<file path="src/rtl/pipeline_pkg.sv">
// Shared definitions for the program-load controller.
//   state_t         : controller state encoding (IDLE..ERR)
//   DEFAULT_ADDR_W  : default instruction-memory address width
//   DEFAULT_DATA_W  : default instruction word width
//   accepts_start() : true in the states where a start pulse begins a load
package pipeline_pkg;

    localparam int DEFAULT_ADDR_W = 32;
    localparam int DEFAULT_DATA_W = 16;

    typedef enum logic [2:0] {
        IDLE    = 3'd0,
        FM_CLR  = 3'd1,
        LOAD    = 3'd2,
        CPU_RST = 3'd3,
        RUN     = 3'd4,
        ERR     = 3'd5
    } state_t;

    // Quiescent states: a start pulse here (re)starts the load sequence.
    function automatic logic accepts_start(input state_t s);
        return (s == IDLE) || (s == RUN) || (s == ERR);
    endfunction

endpackage

</file>
<file path="src/rtl/program_load_ctrl_pulse_counter.sv">
// pulse_counter: loadable down-counter with a terminal flag.
//   clk      : clock, rising edge
//   reset    : asynchronous active-low reset (count clears to 0)
//   load     : load load_val this cycle (has priority over dec)
//   load_val : value to load
//   dec      : decrement by one, saturating at zero
//   terminal : count is zero
// Loading N-1 and leaving on terminal gives a phase lasting exactly N cycles.
module pulse_counter #(
    parameter int W = 8
) (
    input  logic         clk,
    input  logic         reset,
    input  logic         load,
    input  logic [W-1:0] load_val,
    input  logic         dec,
    output logic         terminal
);

    logic [W-1:0] count_reg;

    always_ff @(posedge clk or negedge reset) begin
        if (!reset) begin
            count_reg <= '0;
        end else if (load) begin
            count_reg <= load_val;
        end else if (dec && (count_reg != '0)) begin
            count_reg <= count_reg - W'(1);
        end
    end

    assign terminal = (count_reg == '0);

endmodule

</file>
<file path="src/rtl/program_load_ctrl.sv">
// program_load_ctrl: boot-time sequencer for instruction-memory load and
// processor reset release.
//   clk, reset        : clock and asynchronous active-low reset
//   start             : one-cycle pulse, begins (or restarts) a load
//   base_addr         : first write address, sampled on start
//   word_count        : number of words to load, sampled on start
//   in_valid/in_data  : instruction word stream
//   in_ready          : combinational; word accepted when in_valid && in_ready
//   fm_we/addr/data   : instruction-memory write port (registered)
//   fm_rst            : instruction-memory reset, active-high
//   cpu_reset         : processor reset, active-high, low only in RUN
//   busy/done/error   : FM_CLR|LOAD|CPU_RST / RUN / ERR status
module program_load_ctrl
    import pipeline_pkg::*;
#(
    parameter int ADDR_W         = DEFAULT_ADDR_W,
    parameter int DATA_W         = DEFAULT_DATA_W,
    parameter int CNT_W          = 16,
    parameter int FM_RST_CYCLES  = 2,
    parameter int CPU_RST_CYCLES = 2,
    parameter int TIMEOUT        = 1024
) (
    input  logic              clk,
    input  logic              reset,
    input  logic              start,
    input  logic [ADDR_W-1:0] base_addr,
    input  logic [CNT_W-1:0]  word_count,
    input  logic              in_valid,
    input  logic [DATA_W-1:0] in_data,
    output logic              in_ready,
    output logic              fm_we,
    output logic [ADDR_W-1:0] fm_addr,
    output logic [DATA_W-1:0] fm_data,
    output logic              fm_rst,
    output logic              cpu_reset,
    output logic              busy,
    output logic              done,
    output logic              error
);

    localparam int PHASE_MAX = (FM_RST_CYCLES > CPU_RST_CYCLES) ? FM_RST_CYCLES : CPU_RST_CYCLES;
    localparam int PHASE_W   = $clog2(PHASE_MAX + 1);
    localparam int IDLE_W    = $clog2(TIMEOUT + 1);

    state_t            state_reg;
    logic [ADDR_W-1:0] base_reg;
    logic [CNT_W-1:0]  count_reg;
    logic [CNT_W-1:0]  index_reg;
    logic [CNT_W-1:0]  index_next;
    logic              fm_we_reg;
    logic [ADDR_W-1:0] fm_addr_reg;
    logic [DATA_W-1:0] fm_data_reg;
    logic              fm_rst_reg;
    logic              cpu_reset_reg;
    logic              busy_reg;
    logic              done_reg;
    logic              error_reg;

    logic               transfer;
    logic               last_xfer;
    logic               phase_load;
    logic [PHASE_W-1:0] phase_load_val;
    logic               phase_dec;
    logic               phase_term;
    logic               idle_load;
    logic               idle_dec;
    logic               idle_term;

    assign in_ready   = (state_reg == LOAD) && (index_reg < count_reg);
    assign transfer   = in_ready && in_valid;
    assign index_next = index_reg + CNT_W'(1);
    assign last_xfer  = transfer && (index_next == count_reg);

    // Phase counter times both FM_CLR and CPU_RST. FM_CLR is armed by start;
    // CPU_RST is armed on the edge that leaves FM_CLR (empty load) or issues
    // the last write.
    always_comb begin
        phase_load     = 1'b0;
        phase_load_val = PHASE_W'(FM_RST_CYCLES - 1);
        phase_dec      = (state_reg == FM_CLR) || (state_reg == CPU_RST);
        if (accepts_start(state_reg) && start) begin
            phase_load = 1'b1;
        end else if ((state_reg == FM_CLR) && phase_term && (count_reg == '0)) begin
            phase_load     = 1'b1;
            phase_load_val = PHASE_W'(CPU_RST_CYCLES - 1);
        end else if (last_xfer) begin
            phase_load     = 1'b1;
            phase_load_val = PHASE_W'(CPU_RST_CYCLES - 1);
        end
    end

    // Idle counter: rearmed on LOAD entry and on every transfer, so ERR is
    // taken after exactly TIMEOUT consecutive non-transfer LOAD cycles.
    always_comb begin
        idle_load = ((state_reg == FM_CLR) && phase_term) || transfer;
        idle_dec  = (state_reg == LOAD) && !transfer;
    end

    pulse_counter #(.W(PHASE_W)) u_phase_cnt (
        .clk      (clk),
        .reset    (reset),
        .load     (phase_load),
        .load_val (phase_load_val),
        .dec      (phase_dec),
        .terminal (phase_term)
    );

    pulse_counter #(.W(IDLE_W)) u_idle_cnt (
        .clk      (clk),
        .reset    (reset),
        .load     (idle_load),
        .load_val (IDLE_W'(TIMEOUT - 1)),
        .dec      (idle_dec),
        .terminal (idle_term)
    );

    always_ff @(posedge clk or negedge reset) begin
        if (!reset) begin
            state_reg     <= IDLE;
            base_reg      <= '0;
            count_reg     <= '0;
            index_reg     <= '0;
            fm_we_reg     <= 1'b0;
            fm_addr_reg   <= '0;
            fm_data_reg   <= '0;
            fm_rst_reg    <= 1'b0;
            cpu_reset_reg <= 1'b1;
            busy_reg      <= 1'b0;
            done_reg      <= 1'b0;
            error_reg     <= 1'b0;
        end else begin
            // Write enable is a single-cycle strobe; address/data hold.
            fm_we_reg <= 1'b0;
            case (state_reg)
                IDLE, RUN, ERR: begin
                    if (start) begin
                        base_reg      <= base_addr;
                        count_reg     <= word_count;
                        index_reg     <= '0;
                        state_reg     <= FM_CLR;
                        fm_rst_reg    <= 1'b1;
                        cpu_reset_reg <= 1'b1;
                        busy_reg      <= 1'b1;
                        done_reg      <= 1'b0;
                        error_reg     <= 1'b0;
                    end
                end
                FM_CLR: begin
                    if (phase_term) begin
                        fm_rst_reg <= 1'b0;
                        state_reg  <= (count_reg == '0) ? CPU_RST : LOAD;
                    end
                end
                LOAD: begin
                    if (transfer) begin
                        fm_we_reg   <= 1'b1;
                        fm_addr_reg <= base_reg + ADDR_W'(index_reg);
                        fm_data_reg <= in_data;
                        index_reg   <= index_next;
                        if (last_xfer) begin
                            state_reg <= CPU_RST;
                        end
                    end else if (idle_term) begin
                        state_reg <= ERR;
                        busy_reg  <= 1'b0;
                        error_reg <= 1'b1;
                    end
                end
                CPU_RST: begin
                    if (phase_term) begin
                        state_reg     <= RUN;
                        cpu_reset_reg <= 1'b0;
                        busy_reg      <= 1'b0;
                        done_reg      <= 1'b1;
                    end
                end
                default: begin
                    state_reg <= IDLE;
                end
            endcase
        end
    end

    assign fm_we     = fm_we_reg;
    assign fm_addr   = fm_addr_reg;
    assign fm_data   = fm_data_reg;
    assign fm_rst    = fm_rst_reg;
    assign cpu_reset = cpu_reset_reg;
    assign busy      = busy_reg;
    assign done      = done_reg;
    assign error     = error_reg;

endmodule
</file>
<file path="config.mk">
export PLATFORM = asap7
export DESIGN_NAME = program_load_ctrl
export DESIGN_NICKNAME = d
export VERILOG_FILES = /design/src/rtl/pipeline_pkg.sv /design/src/rtl/program_load_ctrl_pulse_counter.sv /design/src/rtl/program_load_ctrl.sv
export SDC_FILE = /design/constraint.sdc
export NUM_CORES = 1
export LEC_CHECK = 0
export BUFFER_PORTS_ARGS = -buffer_cell BUFx2_ASAP7_75t_R
export CORE_UTILIZATION = 55
export CORNER = BC
export CTS_CLUSTER_SIZE = 28
export DETAILED_ROUTE_END_ITERATION = 16
export PLACE_DENSITY = 0.78
export SLEW_MARGIN = 25
export SYNTH_ARGS = -nofsm -noshare
export SYNTH_HDL_FRONTEND = slang
export SYNTH_SLANG_ARGS = --single-unit
</file>
<file path="constraint.sdc">
# times in ps, capacitances in fF
create_clock -name clk -period 820 [get_ports clk]
set_input_delay 82 -clock clk [delete_from_list [all_inputs] [get_ports clk]]
set_output_delay 82 -clock clk [all_outputs]
set_load 1 [all_outputs]
</file>
### Yosys cells after proc, flatten, opt, wreduce, memory -nomap -nowiden

Index checks and enable logic that the tools add are counted.

* add/sub/neg operators: 4
* order comparisons: 1
* equality and inequality tests: 14
* mux-type cells: 33
* reduce and logical (&&, ||, !) cells: 35

Operators with widths (count)
* adder 32 x 16 -> 32 bit: 1
* 2-to-1 mux 16 bit: 2
* case mux 16 bit (2 select lines): 1
* 2-to-1 mux 11 bit: 2
* 2-to-1 mux 3 bit: 6
* adder 16 x 1 -> 16 bit (second input constant): 1
* == test 16 bit: 1
* zero test 16 bit: 1
* < comparator 16 bit: 1
* 2-to-1 mux 1 bit: 14
* != test 2 bit (second input constant): 6
* case mux 3 bit (4 select lines): 1
* nonzero test 2 bit: 6
* zero test 11 bit: 1
* nonzero test 11 bit: 1
* subtractor 11 x 1 -> 11 bit (second input constant): 1
* AND reduction 5 bit: 2
* logical AND 1 bit: 9
* AND reduction 3 bit: 3
* case mux 1 bit (2 select lines): 4
* == test 3 x 2 -> 1 bit (second input constant): 2
* == test 3 bit (second input constant): 2
* != test 3 bit (second input constant): 2
* logical OR 1 bit: 4
* other kinds (11): 13

* bits in registers: 134
* input port bits: 68
* output and inout port bits: 55
* word-level logic and storage cells: 101

### Depth between registers and ports, before layout

Gate-level depths: netlist of the first run.

* depth after elaboration: 8
* depth in mapped cells: 12
* mapped depth without buffers: 11

### Cells and area by module

A second synthesis of the first run with hierarchy kept.

* cell total of the unflattened synthesis: 889
* area, all modules: 123.361 µm²

Modules (own cells, without submodules)
* program_load_ctrl: times used 1, cells an instance 800, area each 110.166 µm², sequential area each 45.869 µm²
* pulse_counter (u_idle_cnt): times used 1, cells an instance 78, area each 11.591 µm², sequential area each 4.170 µm²
* pulse_counter (u_phase_cnt): times used 1, cells an instance 11, area each 1.604 µm², sequential area each 0.758 µm²

### Least setup slack after synthesis of the first run

Ideal clock, no wire load.

* kind: flip-flop to flip-flop
* start: register index_reg[1]
* end: register fm_addr_reg[27] (netlist: fm_addr[27])
* library setup time: 14.7 ps
* arrival time: 329.7 ps
* required time: 805.3 ps
* path slack: 475.6 ps
* cell stages (with the launch flop): 13
* path buffers: 1
* clock period less this slack: 344.4 ps
* cell sequence: DFFASRHQNx1 -> BUFx2 -> INVx1 -> FAx1 -> MAJx2 -> MAJx2 -> OA211x2 -> OR4x1 -> AO31x2 -> OR3x1 -> OR4x1 -> XOR2x2 -> AO21x1

* word-level cells in the longest chain between the ends: 4
* elaborated cells between the ends (all ways): 5
* classes of those cells: add/sub (1); order compare (1); reduce/logical (3)

RTL lines
* start, declared: line program_load_ctrl.sv:48 `logic [CNT_W-1:0] index_reg;`
* start signal, assigned: line program_load_ctrl.sv:159 `index_reg <= index_next;`
* < comparator 16 bit: line program_load_ctrl.sv:69 `assign in_ready = (state_reg == LOAD) && (index_reg < count_reg);`
* logical AND 1 bit: line program_load_ctrl.sv:69
* logical AND 1 bit: line program_load_ctrl.sv:70 `assign transfer = in_ready && in_valid;`
* AND reduction 2 bit (no line)
* end signal, assigned: line program_load_ctrl.sv:157 `fm_addr_reg <= base_reg + ADDR_W'(index_reg);`
* end, declared: line program_load_ctrl.sv:51 `logic [ADDR_W-1:0] fm_addr_reg;`

Parallel ways exist; a longest one is shown, timed or not.
A chain may end at the register's enable or synchronous reset.

### Worst setup path after layout of the first run

* start: register index_reg[11]
* end: register fm_addr_reg[8] (netlist: fm_addr[8])

* word-level cells in the longest chain between the ends: 4

RTL lines (line)
* < comparator 16 bit: program_load_ctrl.sv:69
* logical AND 1 bit: program_load_ctrl.sv:69
* logical AND 1 bit: program_load_ctrl.sv:70
* AND reduction 2 bit (no line)

Every way passes these cells.

==> run_results.csv, run 1 <==
group,metric,value,unit
synth,synthCells,845,
clock_network,cts_setup_buffers,0,
synth,synthArstFlopShare,100,%
sta,skew,4.18,ps
synth,ys_seq_elements,134,
synth,yosys.area_share.simple,20.5,%
placed_design,dpl-instance-area,133,sq um
clock_network,cts.clk_slew.worst_paths,12,ps
drt,wl_m3,1100,um
drt,m4_length,216,um
worst_hold_path,hold_path_end,"base_reg[3]",
floorplanning,start_util,55.6,%
synth,synth_comb_area_leader,"simple AND/OR/NAND/NOR gates",
clock_network,numCtsBuffers,17,
synth,synthMostInstantiatedCell,"DFFASRHQNx1",
layout,area_growth,17.3,%
sta,rsz0062_at_grt,"no",
worst_setup_path,slowest_delay,68,ps
worst_setup_path,r2r_slack,388,ps
grt,grt-ovfl-total,0,
worst_hold_path,holdPathStages,2,
synth,synth_area_leaders,"DFFASRHQNx1 43%, AO21x1 7.8%, XNOR2x2 6.9%",
synth,synthAdderAreaFrac,2.27,%
drt,wl_per_cell,1.85,um
synth,ys_top_cells_by_count,"134 x DFFASRHQNx1, 106 x AO21x1, 102 x INVx1",
sta,max_slew.worst_pin.slew,186,ps
floorplanning,coreArea,213,sq um
sta,post-route-min-period,432,ps
synth,yosysTopAreaCellShare,42.8,%
synth,yosysSeqAreaShare,42.8,%
run,drv_cap,0,
power_and_ir_drop,cellLeakagePower,74.4,nW
clock_network,clock_latency,62,ps
outcome,status,"completed",
clock_network,htreeDepth,4,
drt,post-route-drc-count,0,
clock_network,ctsLongestPathBuffers,2,
drt,drtIter0Drc,190,
worst_setup_path,critical_path_required,867,ps
placed_design,place_congestion,0.574,
layout,antenna_cells,0,
layout,nets,1143,
grt,grt_pass1_vias,7471,
clock_network,clock-sinks,134,
power_and_ir_drop,ir_drop,3280,uV
clock_network,root_buffer,"BUFx4",
placed_design,numPortBuffers,122,
worst_setup_path,reg2regPathDepth,12,
worst_hold_path,min_from,"base_addr[3]",
floorplanning,rows,54,
worst_setup_path,cpLargestDelayFamily,"buffers and inverters",
power_and_ir_drop,powerDensity,10100,mW/mm^2
clock_network,cts_resized,0,
synth,synthesis.area,119,sq um
sta,fin_crit_sh,52.7,%
drt,ant_nets,0,
drt,wl_m2,825,um
grt,grtUsageTotal,9.72,%
worst_setup_path,cpMostUsedCell,"BUFx16f",
worst_setup_path,critPathLaunchType,"flop",
layout,fillers,1097,
sta,slew-limit-headroom,41.7,%
clock_network,cts_tree,"built",
synth,synth_top_area_cell,"DFFASRHQNx1",
sta,hold_violations,0,
sta,fin_worst_hold_slack,32.0,ps
worst_setup_path,critPathBufInv,4,
synth,synth-warning-count,1,
worst_setup_path,crit_arrival,479,ps
synth,ys_types,40,
synth,avgSynthCellArea,0.140,sq um
drt,vias_per_cell,6.82,
worst_hold_path,hold_path.class,"input port to flop",
worst_setup_path,cp_max_fo,67,
worst_setup_path,crit_type,"flop to flop",
sta,slew_violations,0,
grt,grt_pass1_wl,3580,um
drt,routed_wl,2210,um
worst_setup_path,timing.rr.end,"fm_addr[8]",
synth,synth_compound_area_share,17.2,%
sta,max_freq,2320,MHz
layout,drive_gt1_share,35.0,%
layout,post-route-util,65.2,%
placed_design,hpwl,1600,um
worst_setup_path,worstPathCellList,"XNOR2x2 > OA211x2 > AND4x1 > OR3x1 > NOR3x1 > OAI21x1 > BUFx3 > INVx2 > BUFx16f > BUFx16f > AND3x1 > AO21x1",
clock_network,cts-hold-fix-buffers,0,
floorplanning,die_w,16.7,um
worst_setup_path,end_kind,"flop",
sta,finalSetupViolCount,0,
floorplanning,die_h,16.7,um
layout,post-route-cell-area,139,sq um
floorplanning,dieArea,278,sq um
grt,grt_start_max_net_pins,76,
drt,drt-pass1-iter-count,3,
sta,tns,0,ps
synth,synth_xor_xnor_area_share,10.2,%
worst_setup_path,slowest_stage,"DFFASRHQNx1",
worst_setup_path,r2r_start,"index_reg[11]",
drt,vias,8151,
synth,synthFlopType,"DFFASRHQNx1",
floorplanning,io_pins,123,
how the worst max path moves through the flow:
stage,start,end,slack [ps],cells after the start
CTS,index_reg[11],u_phase_cnt.count_reg[0],343,11
global placement,index_reg[11],u_phase_cnt.count_reg[0],349,11
global route,index_reg[4],fm_addr[8],376,12
floorplan,index_reg[1],fm_addr[27],476,12
finish,index_reg[11],fm_addr[8],388,12
detailed placement,index_reg[4],state_reg[1],346,11
routing by layer:
metal  part of all wire [%]  up-vias  global-route usage (%)
M7                        0        -                       0
M6                        0        0                       0
M5                      2.8        0                    2.70
M4                      9.8       77                    2.40
M3                       50      483                    19.8
M2                       37     4482                    22.8
M1                        -     3109                       -
worst reg2reg max path, stage delays in order (launching register included):
cell and delay (ps):
DFFASRHQNx1 68, XNOR2x2 37, OA211x2 30, AND4x1 14
OR3x1 23, NOR3x1 13, OAI21x1 9, BUFx3 49
INVx2 75, BUFx16f 32, BUFx16f 19, AND3x1 34
AO21x1 12
cells by family after synthesis:
| logic type | after synthesis |
|---|---|
| buffers and inverters | 153 |
| adder cells (fa/ha/maj) | 20 |
| XOR/XNOR | 75 |
| AO/OA/AOI/OAI | 195 |
| AND/OR/NAND/NOR | 267 |
| other | 1 |
| flip-flops | 134 |
final cells by class:
cell class | count | area [sq um] | share of cell area, %
multi-input combinational | 557 | 59.5 | 42.8
sequential | 134 | 50.8 | 36.5
timing repair buffer | 127 | 9.81 | 7.05
tie | 134 | 5.86 | 4.21
clock buffer | 24 | 4.78 | 3.44
inverter | 103 | 4.52 | 3.25
tap | 108 | 3.15 | 2.26
clock inverter | 8 | 0.700 | 0.503
power by group:
| group | internal, W | total, W | switching (W) |
|---|---|---|---|
| registers | 0.000375 | 0.000484 | 0.000109 |
| logic | 0.000364 | 0.000650 | 0.000286 |
| clock network | 0.000169 | 0.000274 | 0.000105 |
| total | 0.000908 | 0.00141 | 0.000500 |
stage by stage:
step,power [W],cells,setup slack [ps]
detailed placement,0.00114,1161,346
global placement,0.00113,1161,349
finish,0.00141,1195,388
CTS,0.00141,1193,343
global route,0.00146,1195,376
floorplan,0.00103,978,476
layout by cell type (no fill, tap or decap), drive strengths merged, types with 4 or more instances in the layout:
master / netlist / layout
XOR2: 23 / 23
NOR2: 55 / 55
AOI21: 6 / 6
INV: 103 / 111
TIEHI: 1 / 134
OA21: 26 / 26
AND3: 33 / 33
AND5: 4 / 4
OR2: 19 / 19
OR4: 14 / 14
AOI211: 5 / 5
AO21: 107 / 107
BUF: 50 / 151
AO22: 6 / 6
AND2: 61 / 61
OAI21: 18 / 18
NAND2: 26 / 26
OA211: 12 / 12
AND4: 10 / 10
XNOR2: 52 / 52
DFFASRHQN: 134 / 134
MAJ: 19 / 19
OR3: 40 / 40
(Power assumes the default switching activity.)
==> inputs of run 2 (changes only) <==
CORE_UTILIZATION = 53   (was 55)
PLACE_DENSITY = 0.79   (was 0.78)
clock period = 390 ps   (was 820 ps; I/O delays follow)
==> run_results.csv, run 2 (same netlist as run 1, synthesis figures left out) <==
group,metric,value,unit
outcome,status,"completed",
worst_setup_path,slowest_stage,"DFFASRHQNx1",
grt,grt_start_max_net_pins,67,
layout,fillers,1166,
worst_setup_path,critPathLaunchType,"flop",
floorplanning,dieArea,288,sq um
placed_design,place_congestion,0.555,
worst_hold_path,hold_path_end,"fm_data[1]",
sta,post-route-min-period,352,ps
worst_setup_path,critPathBufInv,0,
floorplanning,coreArea,221,sq um
sta,slew-limit-headroom,29.8,%
power_and_ir_drop,cellLeakagePower,78.7,nW
worst_setup_path,crit_arrival,399,ps
layout,post-route-cell-area,146,sq um
floorplanning,start_util,53.6,%
clock_network,htreeDepth,4,
sta,rsz0062_at_grt,"no",
clock_network,cts_setup_buffers,0,
drt,drt-pass1-iter-count,3,
sta,max_slew.worst_pin.slew,225,ps
grt,grtUsageTotal,9.53,%
grt,grt-ovfl-total,0,
placed_design,place_inst,1174,
placed_design,hpwl,1630,um
clock_network,root_buffer,"BUFx4",
worst_setup_path,r2r_slack,38,ps
worst_setup_path,reg2regPathDepth,11,
power_and_ir_drop,ir_drop,5440,uV
power_and_ir_drop,combPwrFrac,47.6,%
layout,register_area,50.8,sq um
sta,fin_crit_sh,90.2,%
sta,skew,4.21,ps
layout,multiInputGateArea,59.5,sq um
run,drv_cap,0,
sta,finalSetupViolCount,0,
worst_setup_path,cpLargestDelayFamily,"simple AND/OR/NAND/NOR gates",
drt,drtIter0Drc,178,
worst_setup_path,worstPathCellList,"NOR2x1 > FAx1 > MAJx2 > MAJx2 > OA211x2 > OR4x1 > AO31x2 > OR3x1 > OR4x1 > XOR2x2 > AO21x1",
placed_design,dpl-instance-area,134,sq um
power_and_ir_drop,powerDensity,20200,mW/mm^2
grt,grt_pass1_vias,7729,
worst_setup_path,crit_type,"flop to flop",
drt,ant_nets,0,
floorplanning,die_w,17.0,um
sta,max_freq,2840,MHz
power_and_ir_drop,seq_power_share,34.1,%
sta,hold_violations,0,
layout,nets,1239,
sta,fin_worst_hold_slack,1.72,ps
layout,finalNonFillerCells,1293,
layout,drive_gt1_share,40.2,%
grt,grt_pass1_wl,3610,um
layout,antenna_cells,0,
power_and_ir_drop,p_int,0.00188,W
worst_setup_path,end_kind,"flop",
clock_network,cts_tree,"built",
clock_network,ctsLongestPathBuffers,2,
floorplanning,die_h,17.0,um
power_and_ir_drop,p_sw_share,35.9,%
worst_setup_path,slowest_delay,53,ps
worst_hold_path,min_from,"in_data[1]",
sta,tns,0,ps
clock_network,numCtsBuffers,17,
placed_design,numPortBuffers,122,
worst_setup_path,timing.rr.end,"fm_addr[27]",
power_and_ir_drop,pwr-share-clk,18.3,%
sta,slew_violations,0,
layout,final_cell_mix,"209 x BUFx2, 134 x DFFASRHQNx1, 134 x TIEHIx1",
worst_hold_path,holdPathStages,3,
floorplanning,io_pins,123,
clock_network,clock_latency,62,ps
drt,vias_per_cell,6.60,
sta,worst_slack,38.4,ps
worst_hold_path,hold_path.class,"input port to flop",
placed_design,dp_slack,41.9,ps
power_and_ir_drop,p_switching,0.00106,W
clock_network,cts.clk_slew.worst_paths,13,ps
layout,area_growth,22.9,%
drt,vias,8537,
floorplanning,rows,55,
drt,wl_per_cell,1.75,um
worst_setup_path,r2r_start,"base_reg[0]",
drt,routed_wl,2260,um
worst_setup_path,critical_path_required,438,ps
layout,layout_commonest_cell,"BUFx2",
drt,post-route-drc-count,0,
worst_setup_path,cp_max_fo,7,
clock_network,clock-sinks,134,
==> run 2: cell count changes in the layout (fill, tap and decap cells not counted), moves of 2 or more <==
| cell | before | now |
|---|---|---|
| BUFx2 | 122 | 209 |
| BUFx6f | 0 | 6 |
| BUFx3 | 4 | 9 |
| BUFx12 | 5 | 2 |
| BUFx16f | 2 | 0 |
| INVx3 | 3 | 5 |
==> run 2: worst register-to-register path: cells and delay by family, from the launching register on <==
family | cells | stage delay [ps]
AO/OA/AOI/OAI | 3 | 66
XOR/XNOR | 1 | 25
flip-flops | 1 | 53
adder cells (fa/ha/maj) | 3 | 72
AND/OR/NAND/NOR | 4 | 122
==> run 2: metrics by stage <==
step	utilization, %	power (W)
5_1_grt	65.9	0.00304
4_1_cts	64.9	0.00294
3_5_place_dp	60.7	0.00239
6_report	65.9	0.00294
2_1_floorplan	-	0.00217
3_3_place_gp	60.7	0.00238
==> run 2: layout make-up <==
type	count	share of cell area, %
tie cells	134	4.02
well taps	110	2.20
inverters	103	3.10
flip-flops and latches	134	34.8
multi-input cells	557	40.8
repair buffers	223	11.5
clock inverters	10	0.570
clock buffers	22	2.92
==> run 2: power by group through the flow <==
stage	Sequential, W	Combinational (W)	Clock, W
global placement	0.00101	0.00137	0
CTS	0.00100	0.00139	0.000542
global route	0.00102	0.00146	0.000556
finish	0.00100	0.00140	0.000537
floorplan	0.000953	0.00122	0
detailed placement	0.00101	0.00138	0
==> run 2: routing by layer <==
layer  GRT usage, %  up-vias  wire length (um)
M5             2.44        0                70
M7                0        -                 0
M2             22.7     4688               857
M1                -     3301                 -
M3             19.2      480              1120
M4             2.47       68               212
M6                0        0                 0
==> run 2: how the worst max path moves through the flow <==
stage	endpoint	slack, ps	cells past startpoint	from
final	fm_addr[27]	38	11	base_reg[0]
after global routing	fm_addr[27]	27	11	base_reg[0]
after CTS	fm_addr[27]	38	11	base_reg[0]
after detailed placement	fm_addr[27]	42	11	base_reg[0]
after global placement	fm_addr[27]	45	11	base_reg[0]
after floorplan	fm_addr[27]	46	12	index_reg[1]
==> run 2: timing repair <==
item / in CTS / in global routing
hold endpoints to repair: 55 / 30
setup endpoints to repair: 0 / 0
gates resized for setup: 0 / 0
hold buffers: 57 / 30
==> inputs of run 3 (changes only) <==
RECOVER_POWER = 50   (was default)
==> run_results.csv, run 3 (same netlist as run 1, synthesis figures left out) <==
group,metric,value,unit
outcome,status,"completed",
power_and_ir_drop,finalPower,0.00294,W
sta,hold_violations,0,
sta,max_slew.worst_pin.slew,274,ps
power_and_ir_drop,seq_power_share,34.2,%
power_and_ir_drop,p_int,0.00188,W
floorplanning,die_w,17.0,um
floorplanning,coreArea,221,sq um
grt,grt_start_max_net_pins,67,
drt,post-route-drc-count,0,
drt,ant_nets,0,
sta,skew,4.21,ps
power_and_ir_drop,pwr-share-clk,18.3,%
sta,slew_violations,0,
clock_network,clock_latency,62,ps
grt,grt-ovfl-total,0,
placed_design,hpwl,1630,um
drt,wl_per_cell,1.75,um
power_and_ir_drop,cellLeakagePower,78.5,nW
grt,grt_pass1_vias,7729,
layout,drive_gt1_share,40.2,%
floorplanning,io_pins,123,
clock_network,root_buffer,"BUFx4",
sta,fin_crit_sh,90.2,%
layout,nets,1239,
clock_network,cts_tree,"built",
clock_network,clock-sinks,134,
worst_setup_path,crit_type,"flop to flop",
clock_network,ctsLongestPathBuffers,2,
drt,vias,8541,
run,drv_cap,0,
clock_network,cts.clk_slew.worst_paths,13,ps
clock_network,cts_setup_buffers,0,
clock_network,htreeDepth,4,
floorplanning,rows,55,
worst_setup_path,critical_path_required,438,ps
worst_hold_path,hold_path.class,"input port to flop",
worst_setup_path,end_kind,"flop",
sta,slew-limit-headroom,14.4,%
placed_design,numPortBuffers,122,
power_and_ir_drop,p_switching,0.00106,W
power_and_ir_drop,combPwrFrac,47.6,%
worst_setup_path,cp_max_fo,7,
layout,antenna_cells,0,
sta,max_freq,2840,MHz
sta,rsz0062_at_grt,"no",
worst_setup_path,crit_arrival,399,ps
power_and_ir_drop,powerDensity,20200,mW/mm^2
sta,post-route-min-period,352,ps
clock_network,cts_resized,0,
drt,drtIter0Drc,178,
floorplanning,die_h,17.0,um
placed_design,place_congestion,0.555,
sta,finalSetupViolCount,0,
sta,tns,0,ps
drt,vias_per_cell,6.61,
drt,routed_wl,2260,um
worst_setup_path,critPathLaunchType,"flop",
power_and_ir_drop,p_sw_share,35.9,%
power_and_ir_drop,ir_drop,5440,uV
layout,area_growth,22.8,%
layout,final_cell_mix,"212 x BUFx2, 134 x DFFASRHQNx1, 134 x TIEHIx1",
grt,grt_pass1_wl,3610,um
floorplanning,dieArea,288,sq um
grt,grtUsageTotal,9.53,%
drt,drt-pass1-iter-count,3,
clock_network,numCtsBuffers,17,
layout,layout_commonest_cell,"BUFx2",
floorplanning,start_util,53.6,%
run 3: changes by cell type in the layout (fill, tap and decap cells not counted):
cell,change
BUFx3,-1
BUFx2,+3
BUFx6f,-2
run 3: per-stage QoR:
step / setup WS [ps] / utilization [%] / instances / hold WS [ps] / cell area [sq um]
after global placement: 45.3 / 60.7 / 1174 / 39.2 / 134
after global routing: 27.4 / 65.8 / 1293 / 0.0602 / 146
final: 38.4 / 65.8 / 1293 / 1.72 / 146
after floorplan: 45.6 / - / 978 / 13.2 / 124
after detailed placement: 41.9 / 60.7 / 1174 / 40.0 / 134
after CTS: 37.6 / 64.9 / 1263 / 0.00938 / 144
run 3: critical path, cell delays in order, from the launching register on:
cell         delay (ps)
DFFASRHQNx1          53
NOR2x1               20
FAx1                 24
MAJx2                25
MAJx2                22
OA211x2              29
OR4x1                31
AO31x2               24
OR3x1                37
OR4x1                31
XOR2x2               25
AO21x1               13
run 3: metal layers:
layer	share of wire, %	up-vias	wire length, um	GRT usage [%]
M2	38	4696	858	22.7
M1	-	3301	-	-
M6	0	0	0	0
M3	50	476	1120	19.2
M5	3.1	0	70	2.44
M4	9.3	68	211	2.47
M7	0	-	0	0
run 3: layout make-up:
class                           count  area, sq um
Clock buffer                       22         4.26
Clock inverter                     10        0.831
Fill cell                        1170         75.7
Inverter                          103         4.52
Multi-Input combinational cell    557         59.5
Sequential cell                   134         50.8
Tap cell                          110         3.21
Tie cell                          134         5.86
Timing Repair Buffer              223         16.7
run 3: final timing paths:
path	cells past startpoint	start	slack [ps]	to
setup / recovery	11	base_reg[0]	38	fm_addr[27]
hold / removal	3	in_data[1]	2	fm_data[1]
setup reg to reg	11	base_reg[0]	38	fm_addr[27]
hold reg to reg	1	done	40	done
max in group asynchronous	3	reset	228	base_reg[21]
min in group asynchronous	2	reset	20	done
run 3: what timing repair did:
| item | CTS | global route |
|---|---|---|
| hold endpoints to repair | 55 | 30 |
| hold buffers | 57 | 30 |
| setup endpoints to repair | 0 | 0 |
run 3: power groups by stage:
stage	clock network (W)	registers, W	logic, W
after global routing	0.000556	0.00102	0.00146
after floorplan	0	0.000953	0.00122
after CTS	0.000542	0.00100	0.00139
after global placement	0	0.00101	0.00137
final	0.000537	0.00100	0.00140
after detailed placement	0	0.00101	0.00138
